[config.mk]
export PLATFORM = asap7
export DESIGN_NAME = ex_stage_p
export DESIGN_NICKNAME = d
export VERILOG_FILES = /design/src/rtl/ex_pkg.sv /design/src/rtl/ex_div.sv /design/src/rtl/ex_stage_p.sv
export SDC_FILE = /design/constraint.sdc
export NUM_CORES = 2
export LEC_CHECK = 0
export BUFFER_PORTS_ARGS = -buffer_cell BUFx2_ASAP7_75t_R
export CORE_UTILIZATION = 40
export CORNER = BC
export CTS_CLUSTER_SIZE = 40
export DETAILED_ROUTE_END_ITERATION = 6
export PLACE_DENSITY = 0.58
export SLEW_MARGIN = 20
export SYNTH_ARGS = -nofsm -noshare
export SYNTH_HDL_FRONTEND = slang
export SYNTH_SLANG_ARGS = --single-unit
[constraint.sdc]
# times in ps, capacitances in fF
create_clock -name clk -period 1340 [get_ports clk]
set_input_delay 268 -clock clk [delete_from_list [all_inputs] [get_ports clk]]
set_output_delay 268 -clock clk [all_outputs]
set_load 1 [all_outputs]
[src/rtl/ex_pkg.sv]
// ex_pkg: op classes, op codes and divider FSM encoding for ex_stage_p.
// Shared by ex_stage_p and ex_div (divider built only with EX_DIV_EN).
package ex_pkg;

  localparam logic [2:0] SEL_LOGIC  = 3'b001;
  localparam logic [2:0] SEL_SHIFT  = 3'b010;
  localparam logic [2:0] SEL_MOVE   = 3'b011;
  localparam logic [2:0] SEL_MULDIV = 3'b100;

  localparam logic [7:0] OP_AND   = 8'h24;
  localparam logic [7:0] OP_ANDI  = 8'h0C;
  localparam logic [7:0] OP_OR    = 8'h25;
  localparam logic [7:0] OP_ORI   = 8'h0D;
  localparam logic [7:0] OP_XOR   = 8'h26;
  localparam logic [7:0] OP_XORI  = 8'h0E;
  localparam logic [7:0] OP_NOR   = 8'h27;
  localparam logic [7:0] OP_LUI   = 8'h0F;
  localparam logic [7:0] OP_SLL   = 8'h00;
  localparam logic [7:0] OP_SLLV  = 8'h04;
  localparam logic [7:0] OP_SRL   = 8'h02;
  localparam logic [7:0] OP_SRLV  = 8'h06;
  localparam logic [7:0] OP_SRA   = 8'h03;
  localparam logic [7:0] OP_SRAV  = 8'h07;
  localparam logic [7:0] OP_MOVZ  = 8'h0A;
  localparam logic [7:0] OP_MOVN  = 8'h0B;
  localparam logic [7:0] OP_MFHI  = 8'h10;
  localparam logic [7:0] OP_MTHI  = 8'h11;
  localparam logic [7:0] OP_MFLO  = 8'h12;
  localparam logic [7:0] OP_MTLO  = 8'h13;
  localparam logic [7:0] OP_MULT  = 8'h18;
  localparam logic [7:0] OP_MULTU = 8'h19;
  localparam logic [7:0] OP_DIV   = 8'h1A;
  localparam logic [7:0] OP_DIVU  = 8'h1B;

  localparam logic [1:0] DIV_IDLE = 2'd0;
  localparam logic [1:0] DIV_BUSY = 2'd1;
  localparam logic [1:0] DIV_DONE = 2'd2;

endpackage

[src/rtl/ex_div.sv]
// ex_div: iterative restoring divider, one quotient bit per cycle.
// Zero divisor skips BUSY: quotient all ones, remainder = dividend.
module ex_div
  import ex_pkg::*;
#(
  parameter int WIDTH = 32
) (
  input  logic             clk,
  input  logic             reset,
  input  logic             start,
  input  logic             signed_op,
  input  logic [WIDTH-1:0] dividend,
  input  logic [WIDTH-1:0] divisor,
  input  logic             flush,
  output logic             busy,
  output logic             done,
  output logic [WIDTH-1:0] quotient,
  output logic [WIDTH-1:0] remainder
);

  localparam int CW = $clog2(WIDTH);
  localparam logic [CW-1:0] LAST = CW'(WIDTH - 1);

  logic [1:0]       state;
  logic [CW-1:0]    cnt;
  logic [WIDTH-1:0] quo, rem, dvs;
  logic [WIDTH-1:0] abs_a, abs_b;
  logic             neg_q, neg_r, a_neg, b_neg;
  logic [WIDTH:0]   shifted, diff;

  assign a_neg = signed_op & dividend[WIDTH-1];
  assign b_neg = signed_op & divisor[WIDTH-1];
  assign abs_a = a_neg ? -dividend : dividend;
  assign abs_b = b_neg ? -divisor : divisor;

  // partial remainder stays below dvs, so WIDTH+1 bits cover the shift
  assign shifted = {rem, quo[WIDTH-1]};
  assign diff    = shifted - {1'b0, dvs};

  assign busy      = state == DIV_BUSY;
  assign done      = state == DIV_DONE;
  assign quotient  = neg_q ? -quo : quo;
  assign remainder = neg_r ? -rem : rem;

  always_ff @(posedge clk or posedge reset) begin
    if (reset) begin
      state <= DIV_IDLE;
      cnt   <= '0;
      quo   <= '0;
      rem   <= '0;
      dvs   <= '0;
      neg_q <= 1'b0;
      neg_r <= 1'b0;
    end else if (flush) begin
      state <= DIV_IDLE;
    end else begin
      unique case (state)
        DIV_IDLE: begin
          if (start) begin
            cnt <= '0;
            dvs <= abs_b;
            if (divisor == '0) begin
              quo   <= '1;
              rem   <= dividend;
              neg_q <= 1'b0;
              neg_r <= 1'b0;
              state <= DIV_DONE;
            end else begin
              quo   <= abs_a;
              rem   <= '0;
              neg_q <= a_neg ^ b_neg;
              neg_r <= a_neg;
              state <= DIV_BUSY;
            end
          end
        end
        DIV_BUSY: begin
          if (diff[WIDTH]) begin
            rem <= shifted[WIDTH-1:0];
            quo <= {quo[WIDTH-2:0], 1'b0};
          end else begin
            rem <= diff[WIDTH-1:0];
            quo <= {quo[WIDTH-2:0], 1'b1};
          end
          cnt <= cnt + 1'b1;
          if (cnt == LAST) state <= DIV_DONE;
        end
        DIV_DONE: state <= DIV_IDLE;
        default:  state <= DIV_IDLE;
      endcase
    end
  end

endmodule

[src/rtl/ex_stage_p.sv]
// ex_stage_p: execute stage (logic/shift/move/HI-LO/mul, iterative div).
// Define EX_DIV_EN to build the divider; otherwise DIV/DIVU are no-ops.
module ex_stage_p
  import ex_pkg::*;
#(
  parameter int WIDTH   = 32,
  parameter int RADDR_W = 5
) (
  input  logic               clk,
  input  logic               reset,
  input  logic [2:0]         alusel,
  input  logic [7:0]         aluop,
  input  logic [WIDTH-1:0]   reg1_data,
  input  logic [WIDTH-1:0]   reg2_data,
  input  logic               id_we,
  input  logic [RADDR_W-1:0] id_waddr,
  input  logic [WIDTH-1:0]   hilo_hi,
  input  logic [WIDTH-1:0]   hilo_lo,
  input  logic               mem_whilo,
  input  logic [WIDTH-1:0]   mem_hi,
  input  logic [WIDTH-1:0]   mem_lo,
  input  logic               wb_whilo,
  input  logic [WIDTH-1:0]   wb_hi,
  input  logic [WIDTH-1:0]   wb_lo,
  input  logic               flush,
  output logic               stall_req,
  output logic               ex_we,
  output logic [RADDR_W-1:0] ex_waddr,
  output logic [WIDTH-1:0]   ex_wdata,
  output logic               ex_whilo,
  output logic [WIDTH-1:0]   ex_hi,
  output logic [WIDTH-1:0]   ex_lo
);

  localparam int SW = $clog2(WIDTH);

  logic [SW-1:0]      sh;
  logic [WIDTH-1:0]   fwd_hi, fwd_lo;
  logic [WIDTH-1:0]   wdata_n, hi_n, lo_n;
  logic [2*WIDTH-1:0] op1_x, op2_x, prod;
  logic               we_n, whilo_n, is_div, div_done;
  logic [WIDTH-1:0]   div_q, div_r;
  logic               sel_logic, sel_shift, sel_move, sel_md;

  assign sel_logic = alusel == SEL_LOGIC;
  assign sel_shift = alusel == SEL_SHIFT;
  assign sel_move  = alusel == SEL_MOVE;
  assign sel_md    = alusel == SEL_MULDIV;

  assign sh     = reg1_data[SW-1:0];
  assign is_div = sel_md & (aluop == OP_DIV || aluop == OP_DIVU);

  assign fwd_hi = mem_whilo ? mem_hi : wb_whilo ? wb_hi : hilo_hi;
  assign fwd_lo = mem_whilo ? mem_lo : wb_whilo ? wb_lo : hilo_lo;

  // extend to 2*WIDTH so one multiplier serves MULT and MULTU
  assign op1_x = (aluop == OP_MULT) ?
    {{WIDTH{reg1_data[WIDTH-1]}}, reg1_data} : {{WIDTH{1'b0}}, reg1_data};
  assign op2_x = (aluop == OP_MULT) ?
    {{WIDTH{reg2_data[WIDTH-1]}}, reg2_data} : {{WIDTH{1'b0}}, reg2_data};
  assign prod = op1_x * op2_x;

`ifdef EX_DIV_EN
  logic div_busy;

  ex_div #(.WIDTH(WIDTH)) u_div (
    .clk       (clk),
    .reset     (reset),
    .start     (is_div),
    .signed_op (aluop == OP_DIV),
    .dividend  (reg1_data),
    .divisor   (reg2_data),
    .flush     (flush),
    .busy      (div_busy),
    .done      (div_done),
    .quotient  (div_q),
    .remainder (div_r)
  );

  assign stall_req = ~reset & ~flush & (div_busy | (is_div & ~div_done));
`else
  assign stall_req = 1'b0;
  assign div_done  = 1'b0;
  assign div_q     = '0;
  assign div_r     = '0;
`endif

  always_comb begin
    wdata_n = '0;
    we_n    = id_we;
    whilo_n = 1'b0;
    hi_n    = '0;
    lo_n    = '0;
    unique case (1'b1)
      sel_logic: begin
        case (aluop)
          OP_AND, OP_ANDI: wdata_n = reg1_data & reg2_data;
          OP_OR, OP_ORI:   wdata_n = reg1_data | reg2_data;
          OP_XOR, OP_XORI: wdata_n = reg1_data ^ reg2_data;
          OP_NOR:          wdata_n = ~(reg1_data | reg2_data);
          OP_LUI:          wdata_n = reg2_data << 16;
          default:         wdata_n = '0;
        endcase
      end
      sel_shift: begin
        case (aluop)
          OP_SLL, OP_SLLV: wdata_n = reg2_data << sh;
          OP_SRL, OP_SRLV: wdata_n = reg2_data >> sh;
          OP_SRA, OP_SRAV: wdata_n = $signed(reg2_data) >>> sh;
          default:         wdata_n = '0;
        endcase
      end
      sel_move: begin
        case (aluop)
          OP_MOVZ: begin
            wdata_n = reg1_data;
            we_n    = id_we & (reg2_data == '0);
          end
          OP_MOVN: begin
            wdata_n = reg1_data;
            we_n    = id_we & (reg2_data != '0);
          end
          OP_MFHI: wdata_n = fwd_hi;
          OP_MFLO: wdata_n = fwd_lo;
          OP_MTHI: begin
            whilo_n = 1'b1;
            hi_n    = reg1_data;
            lo_n    = fwd_lo;
          end
          OP_MTLO: begin
            whilo_n = 1'b1;
            hi_n    = fwd_hi;
            lo_n    = reg1_data;
          end
          default: wdata_n = '0;
        endcase
      end
      sel_md: begin
        case (aluop)
          OP_MULT, OP_MULTU: begin
            whilo_n      = 1'b1;
            {hi_n, lo_n} = prod;
          end
          OP_DIV, OP_DIVU: we_n = 1'b0;
          default: wdata_n = '0;
        endcase
      end
      default: wdata_n = '0;
    endcase
    if (div_done) begin
      whilo_n = 1'b1;
      we_n    = 1'b0;
      hi_n    = div_r;
      lo_n    = div_q;
    end
    if (stall_req | flush) begin
      we_n    = 1'b0;
      whilo_n = 1'b0;
    end
  end

  always_ff @(posedge clk or posedge reset) begin
    if (reset) begin
      ex_we    <= 1'b0;
      ex_waddr <= '0;
      ex_wdata <= '0;
      ex_whilo <= 1'b0;
      ex_hi    <= '0;
      ex_lo    <= '0;
    end else begin
      ex_we    <= we_n;
      ex_waddr <= id_waddr;
      ex_wdata <= wdata_n;
      ex_whilo <= whilo_n;
      ex_hi    <= hi_n;
      ex_lo    <= lo_n;
    end
  end

endmodule

# Word level (Yosys, flattened, before mapping)
# Cells that the tools add are included.
[totals] elab_cells=80 ff_bits=103 in_bits=278 output_inout_bits=104
[classes] n_eq_ne=27 n_reduce_logical=13 bitwise_logic=6 muxes=24 shift=3 n_mul=1
[op_table] operator="$pmux W32 S3" count=3
[op_table] operator="$pmux W32 S2" count=4
[op_table] operator="$mux W32" count=6
[op_table] operator="$pmux W32 S5" count=1
[op_table] operator="$mux W64" count=2
[op_table] operator="$eq A8 B5 Y1 const B" count=8
[op_table] operator="$mul A64 B64 Y64" count=1
[op_table] operator="$eq A8 B4 Y1 const B" count=6
[op_table] operator="$and A32 B32 Y32" count=1
[op_table] operator="$eq A8 B6 Y1 const B" count=4
[op_table] operator="$logic_not A32 Y1" count=1
[op_table] operator="$not A32 Y32" count=1
[op_table] operator="$or A32 B32 Y32" count=1
[op_table] operator="$reduce_bool A32 Y1" count=1
[op_table] operator="$shl A32 B5 Y32" count=1
[op_table] operator="$shr A32 B5 Y32" count=1
[op_table] operator="$sshr A32 B5 Y32" count=1
[op_table] operator="$xor A32 B32 Y32" count=1
[op_table] operator="$eq A8 B3 Y1 const B" count=3
[op_table] operator="$reduce_or A2 Y1" count=10
[op_table] operator="$eq A8 B2 Y1 const B" count=2
[op_table] operator="$logic_not A8 Y1" count=1
[op_table] operator="$eq A3 B2 Y1 const B" count=2
[op_table] operator="$pmux W1 S2" count=3
[op_table] operator="other kinds (4)" count=9

# Longest topological paths before layout
[logic_depth] depth_word=5 mapped_depth=44 mapped_depth_nobuf=38

# Worst setup path before layout
# No wires, ideal clock.
[synth_timing] kind="input -> register" from="in aluop[4]" to="reg ex_hi[29]" path_buffers=2 required_ps=1334.6 arrival_ps=1387.4 stages=39 setup_time_ps=5.4 setup_slack_ps=-52.8 cell_sequence="INVx1 -> OR4x1 -> NOR2x1 -> AND3x1 -> BUFx2 -> AND3x1 -> FAx1 -> BUFx2 -> INVx1 -> AO21x1 -> AO22x1 -> AND3x1 -> INVx1 -> FAx1 -> INVx1 -> FAx1 -> FAx1 -> INVx1 -> (+3 left out) -> INVx1 -> FAx1 -> INVx1 -> FAx1 -> XOR2x2 -> AND2x2 -> INVx1 -> OAI21x1 -> INVx1 -> MAJx2 -> MAJx2 -> OAI21x1 -> OR3x1 -> INVx1 -> AO21x1 -> AOI22x1 -> OAI21x1 -> AO21x1"
[synth_via] elab_chain_cells=5 elab_cells_between_ends=11 cone_classes="mul (1); eq/ne (4); mux (5); reduce/logical (1)"
[synth_rtl] element="from (decl)" line="ex_stage_p.sv:12" source="input logic [7:0] aluop,"
[synth_rtl] element="$eq A8 B5 Y1" line="ex_stage_p.sv:57, ex_stage_p.sv:59, ex_stage_p.sv:139"
[synth_rtl] element="$mux W64, on equally long branches" line="ex_stage_p.sv:57, ex_stage_p.sv:59"
[synth_rtl] element="$mul A64 B64 Y64" line="ex_stage_p.sv:61" source="assign prod = op1_x * op2_x;"
[synth_rtl] element="$mux W32" line="ex_stage_p.sv:139" source="case (aluop)"
[synth_rtl] element="$pmux W32 S2 (*)" line="ex_stage_p.sv:94" source="unique case (1'b1)"
[synth_rtl] element="net hi_n[29]" line="ex_stage_p.sv:39" source="logic [WIDTH-1:0] wdata_n, hi_n, lo_n;"
[synth_rtl] element="to (signal assigned)" line="ex_stage_p.sv:175" source="ex_hi <= hi_n;"
[synth_rtl] element="to (decl)" line="ex_stage_p.sv:31" source="output logic [WIDTH-1:0] ex_hi,"
# Mark *: on every way through the listed nets, which the timed path passes. The rest lies on a longest branch.

# Worst setup path after layout
[layout_timing] from="in aluop[0]" to="reg ex_hi[29]"
# Same word-level chain as after synthesis.

==> results_dict.tcl <==
set metrics [dict create \
    worst_slew_pin_slew_ps 231.7 \
    end_kind "flop" \
    whs_path_depth 1 \
    dieArea_um2 2333 \
    io_pins 382 \
    hold_slack_ps 225.6 \
    crit_buf_inv 12 \
    cts_resized 0 \
    place_congestion 0.6734 \
    ys_seq_area_frac 0.04553 \
    portBuffers 380 \
    drv_slew 0 \
    drtIter0Drc 1880 \
    yosysUniqueCellTypes 46 \
    crit_path_frequent_cell "INVx1" \
    maxCapViolCount 0 \
    drive_above_1_share 0.3681 \
    startpoint "aluop[0]" \
    netlist_instances 8166 \
    criticalPathCategory "input pin to flop" \
    ys_ff_latch 103 \
    relSlewSlack 0.2760 \
    fillers 11260 \
    max_freq_mhz 765.9 \
    nets 9795 \
    hp-class "input pin to flop" \
    status "finished, final reports clean" \
    clk_path_buf_depth 2 \
    multi_input_area_um2 682.3 \
    postCtsSetupRepairBufs 0 \
    vias_per_cell 7.749 \
    grt_usage 0.1431 \
    path_delay_family "adder cells" \
    setup_viol 0 \
    cts_hold_buf 0 \
    ant_nets 0 \
    wl_per_cell_um 3.237 \
    grt_pass1_vias 61590 \
    grt_max_degree 116 \
    crit_path_top_delay_cell "FAx1" \
    seqCellArea_um2 39.05 \
    cts_buffers 9 \
    overflow 0 \
    syn_area_um2 857.7 \
    cpPeakStageDelay_ps 98 \
    clockRootBuffer "BUFx16f" \
    fp-row-count 171 \
    synth.largest_area_cell "FAx1" \
    die_h_um 48.30 \
    hold_viol_final 0 \
    crit_arrival_ps 1341 \
    period_share 0.9744 \
    drc_errors 0 \
    antenna_cells 0 \
    async_flop_share 1.000 \
    final_cell_mix "INVx1 (2,305), AND2x2 (1,247), FAx1 (1,237)" \
    fin_crit_ps 1306 \
    drt-pass1-iter-count 4 \
    critPathRequiredTime_ps 1375 \
    cts_tree "done" \
    yosys_warnings 1 \
    path_clk_slew_ps 12 \
    worstSetupStartpointType "input pin" \
    layout_commonest_cell "INVx1" \
    htree_num_levels 3 \
    avgSynthCellArea_um2 0.1050 \
    synth.top_cells.by_area "FAx1 (29%), AND2x2 (13%), INVx1 (12%)" \
    hp-start "id_waddr[0]" \
    cp.depth 38 \
    dp_hpwl_mm 23.13 \
    fp.coreArea_um2 2137 \
    grt_setup_unrepaired "false" \
    dieWidth_um 48.30 \
    num_vias 67520 \
    drt-total-wl_mm 28.21 \
    clock-sinks 103 \
    grt_pass1_wl_mm 40.14 \
    area_growth_pct 2.735 \
    yosysTopAreaCellShare 0.2944 \
    synth_flop_cell "DFFASRHQNx1" \
    worst-path-max-fanout 17 \
    start_util 0.4014 \
]
registers in the layout, indices dropped and copies added, names as in the netlist:
name / count
ex_wdata: 32
ex_hi: 32
ex_whilo: 1
ex_waddr: 5
ex_lo: 32
ex_we: 1
layout make-up:
class	count	area share
Tap cell	428	0.01416
Clock buffer	10	0.003475
Clock inverter	6	0.001191
Multi-Input combinational cell	5266	0.7743
Tie cell	104	0.005163
Sequential cell	103	0.04431
Timing Repair Buffer	488	0.04273
Inverter	2308	0.1147
Yosys cell counts, types with 2 or more instances:
library cell  number
AND2x2          1247
AND2x4             2
AND3x1            97
AND4x1            16
AND5x1             2
AO211x2            2
AO21x1           417
AO221x1           21
AO222x2            7
AO22x1            21
AO32x1           127
AO33x2             2
AOI21x1           43
AOI22x1            3
BUFx2            484
DFFASRHQNx1      103
FAx1            1237
INVx1           2308
MAJx2            175
NAND2x1          291
NAND3x1            3
NOR2x1           215
NOR3x1             8
OA211x2          104
OA21x2           189
OA22x2             8
OA31x2             3
OAI21x1           64
OAI22x1            6
OR2x2            120
OR3x1            119
OR4x1             23
OR5x1              5
XNOR2x1            8
XNOR2x2          471
XOR2x2           205
routing by layer:
layer / share of wire / vias to the layer above / routed length, um / GRT usage
M1: - / 21390 / - / -
M2: 0.32 / 39360 / 9161 / 0.3272
M3: 0.48 / 6193 / 13510 / 0.2887
M4: 0.16 / 549 / 4445 / 0.05327
M5: 0.037 / 24 / 1057 / 0.03022
M6: 0.00035 / 4 / 10 / 0
M7: 0.00060 / - / 17 / 0.0007087
stage by stage:
stage / area, um^2 / worst slack, ps / cells / util / setup TNS (ps)
2_1_floorplan: 862.4 / -1.273 / 8268 / - / -1.273
3_3_place_gp: 877.0 / 5.395 / 8697 / 0.4105 / 0
3_5_place_dp: 877.0 / 8.893 / 8697 / 0.4105 / 0
4_1_cts: 881.1 / 51.28 / 8713 / 0.4124 / 0
5_1_grt: 881.1 / 0.9138 / 8713 / 0.4124 / 0
6_report: 881.1 / 34.34 / 8713 / 0.4124 / 0
cells by family (layout without fill, tap and decap cells):
kind of cell             count (synthesis)  after routing  synth area share
buffers and inverters                 2795           2812            0.1593
XOR/XNOR                               684            684            0.1280
other                                    2            104         0.0001020
flip-flops                             103            103           0.04553
AO/OA/AOI/OAI                         1022           1022            0.1248
adder cells (fa/ha/maj)               1412           1412            0.3212
AND/OR/NAND/NOR                       2148           2148            0.2211
worst paths after layout:
path / slack (ps) / to
max in group asynchronous: 949 / ex_hi[19]$_DFF_PP0_
hold / removal: 226 / ex_waddr[0]$_DFF_PP0_
min in group asynchronous: 257 / ex_waddr[1]$_DFF_PP0_
setup / recovery: 34 / ex_hi[29]$_DFF_PP0_
Power is left out: the tool's default activity adds up to more than one toggle a clock period on the data nets, which glitch-free logic cannot reach.
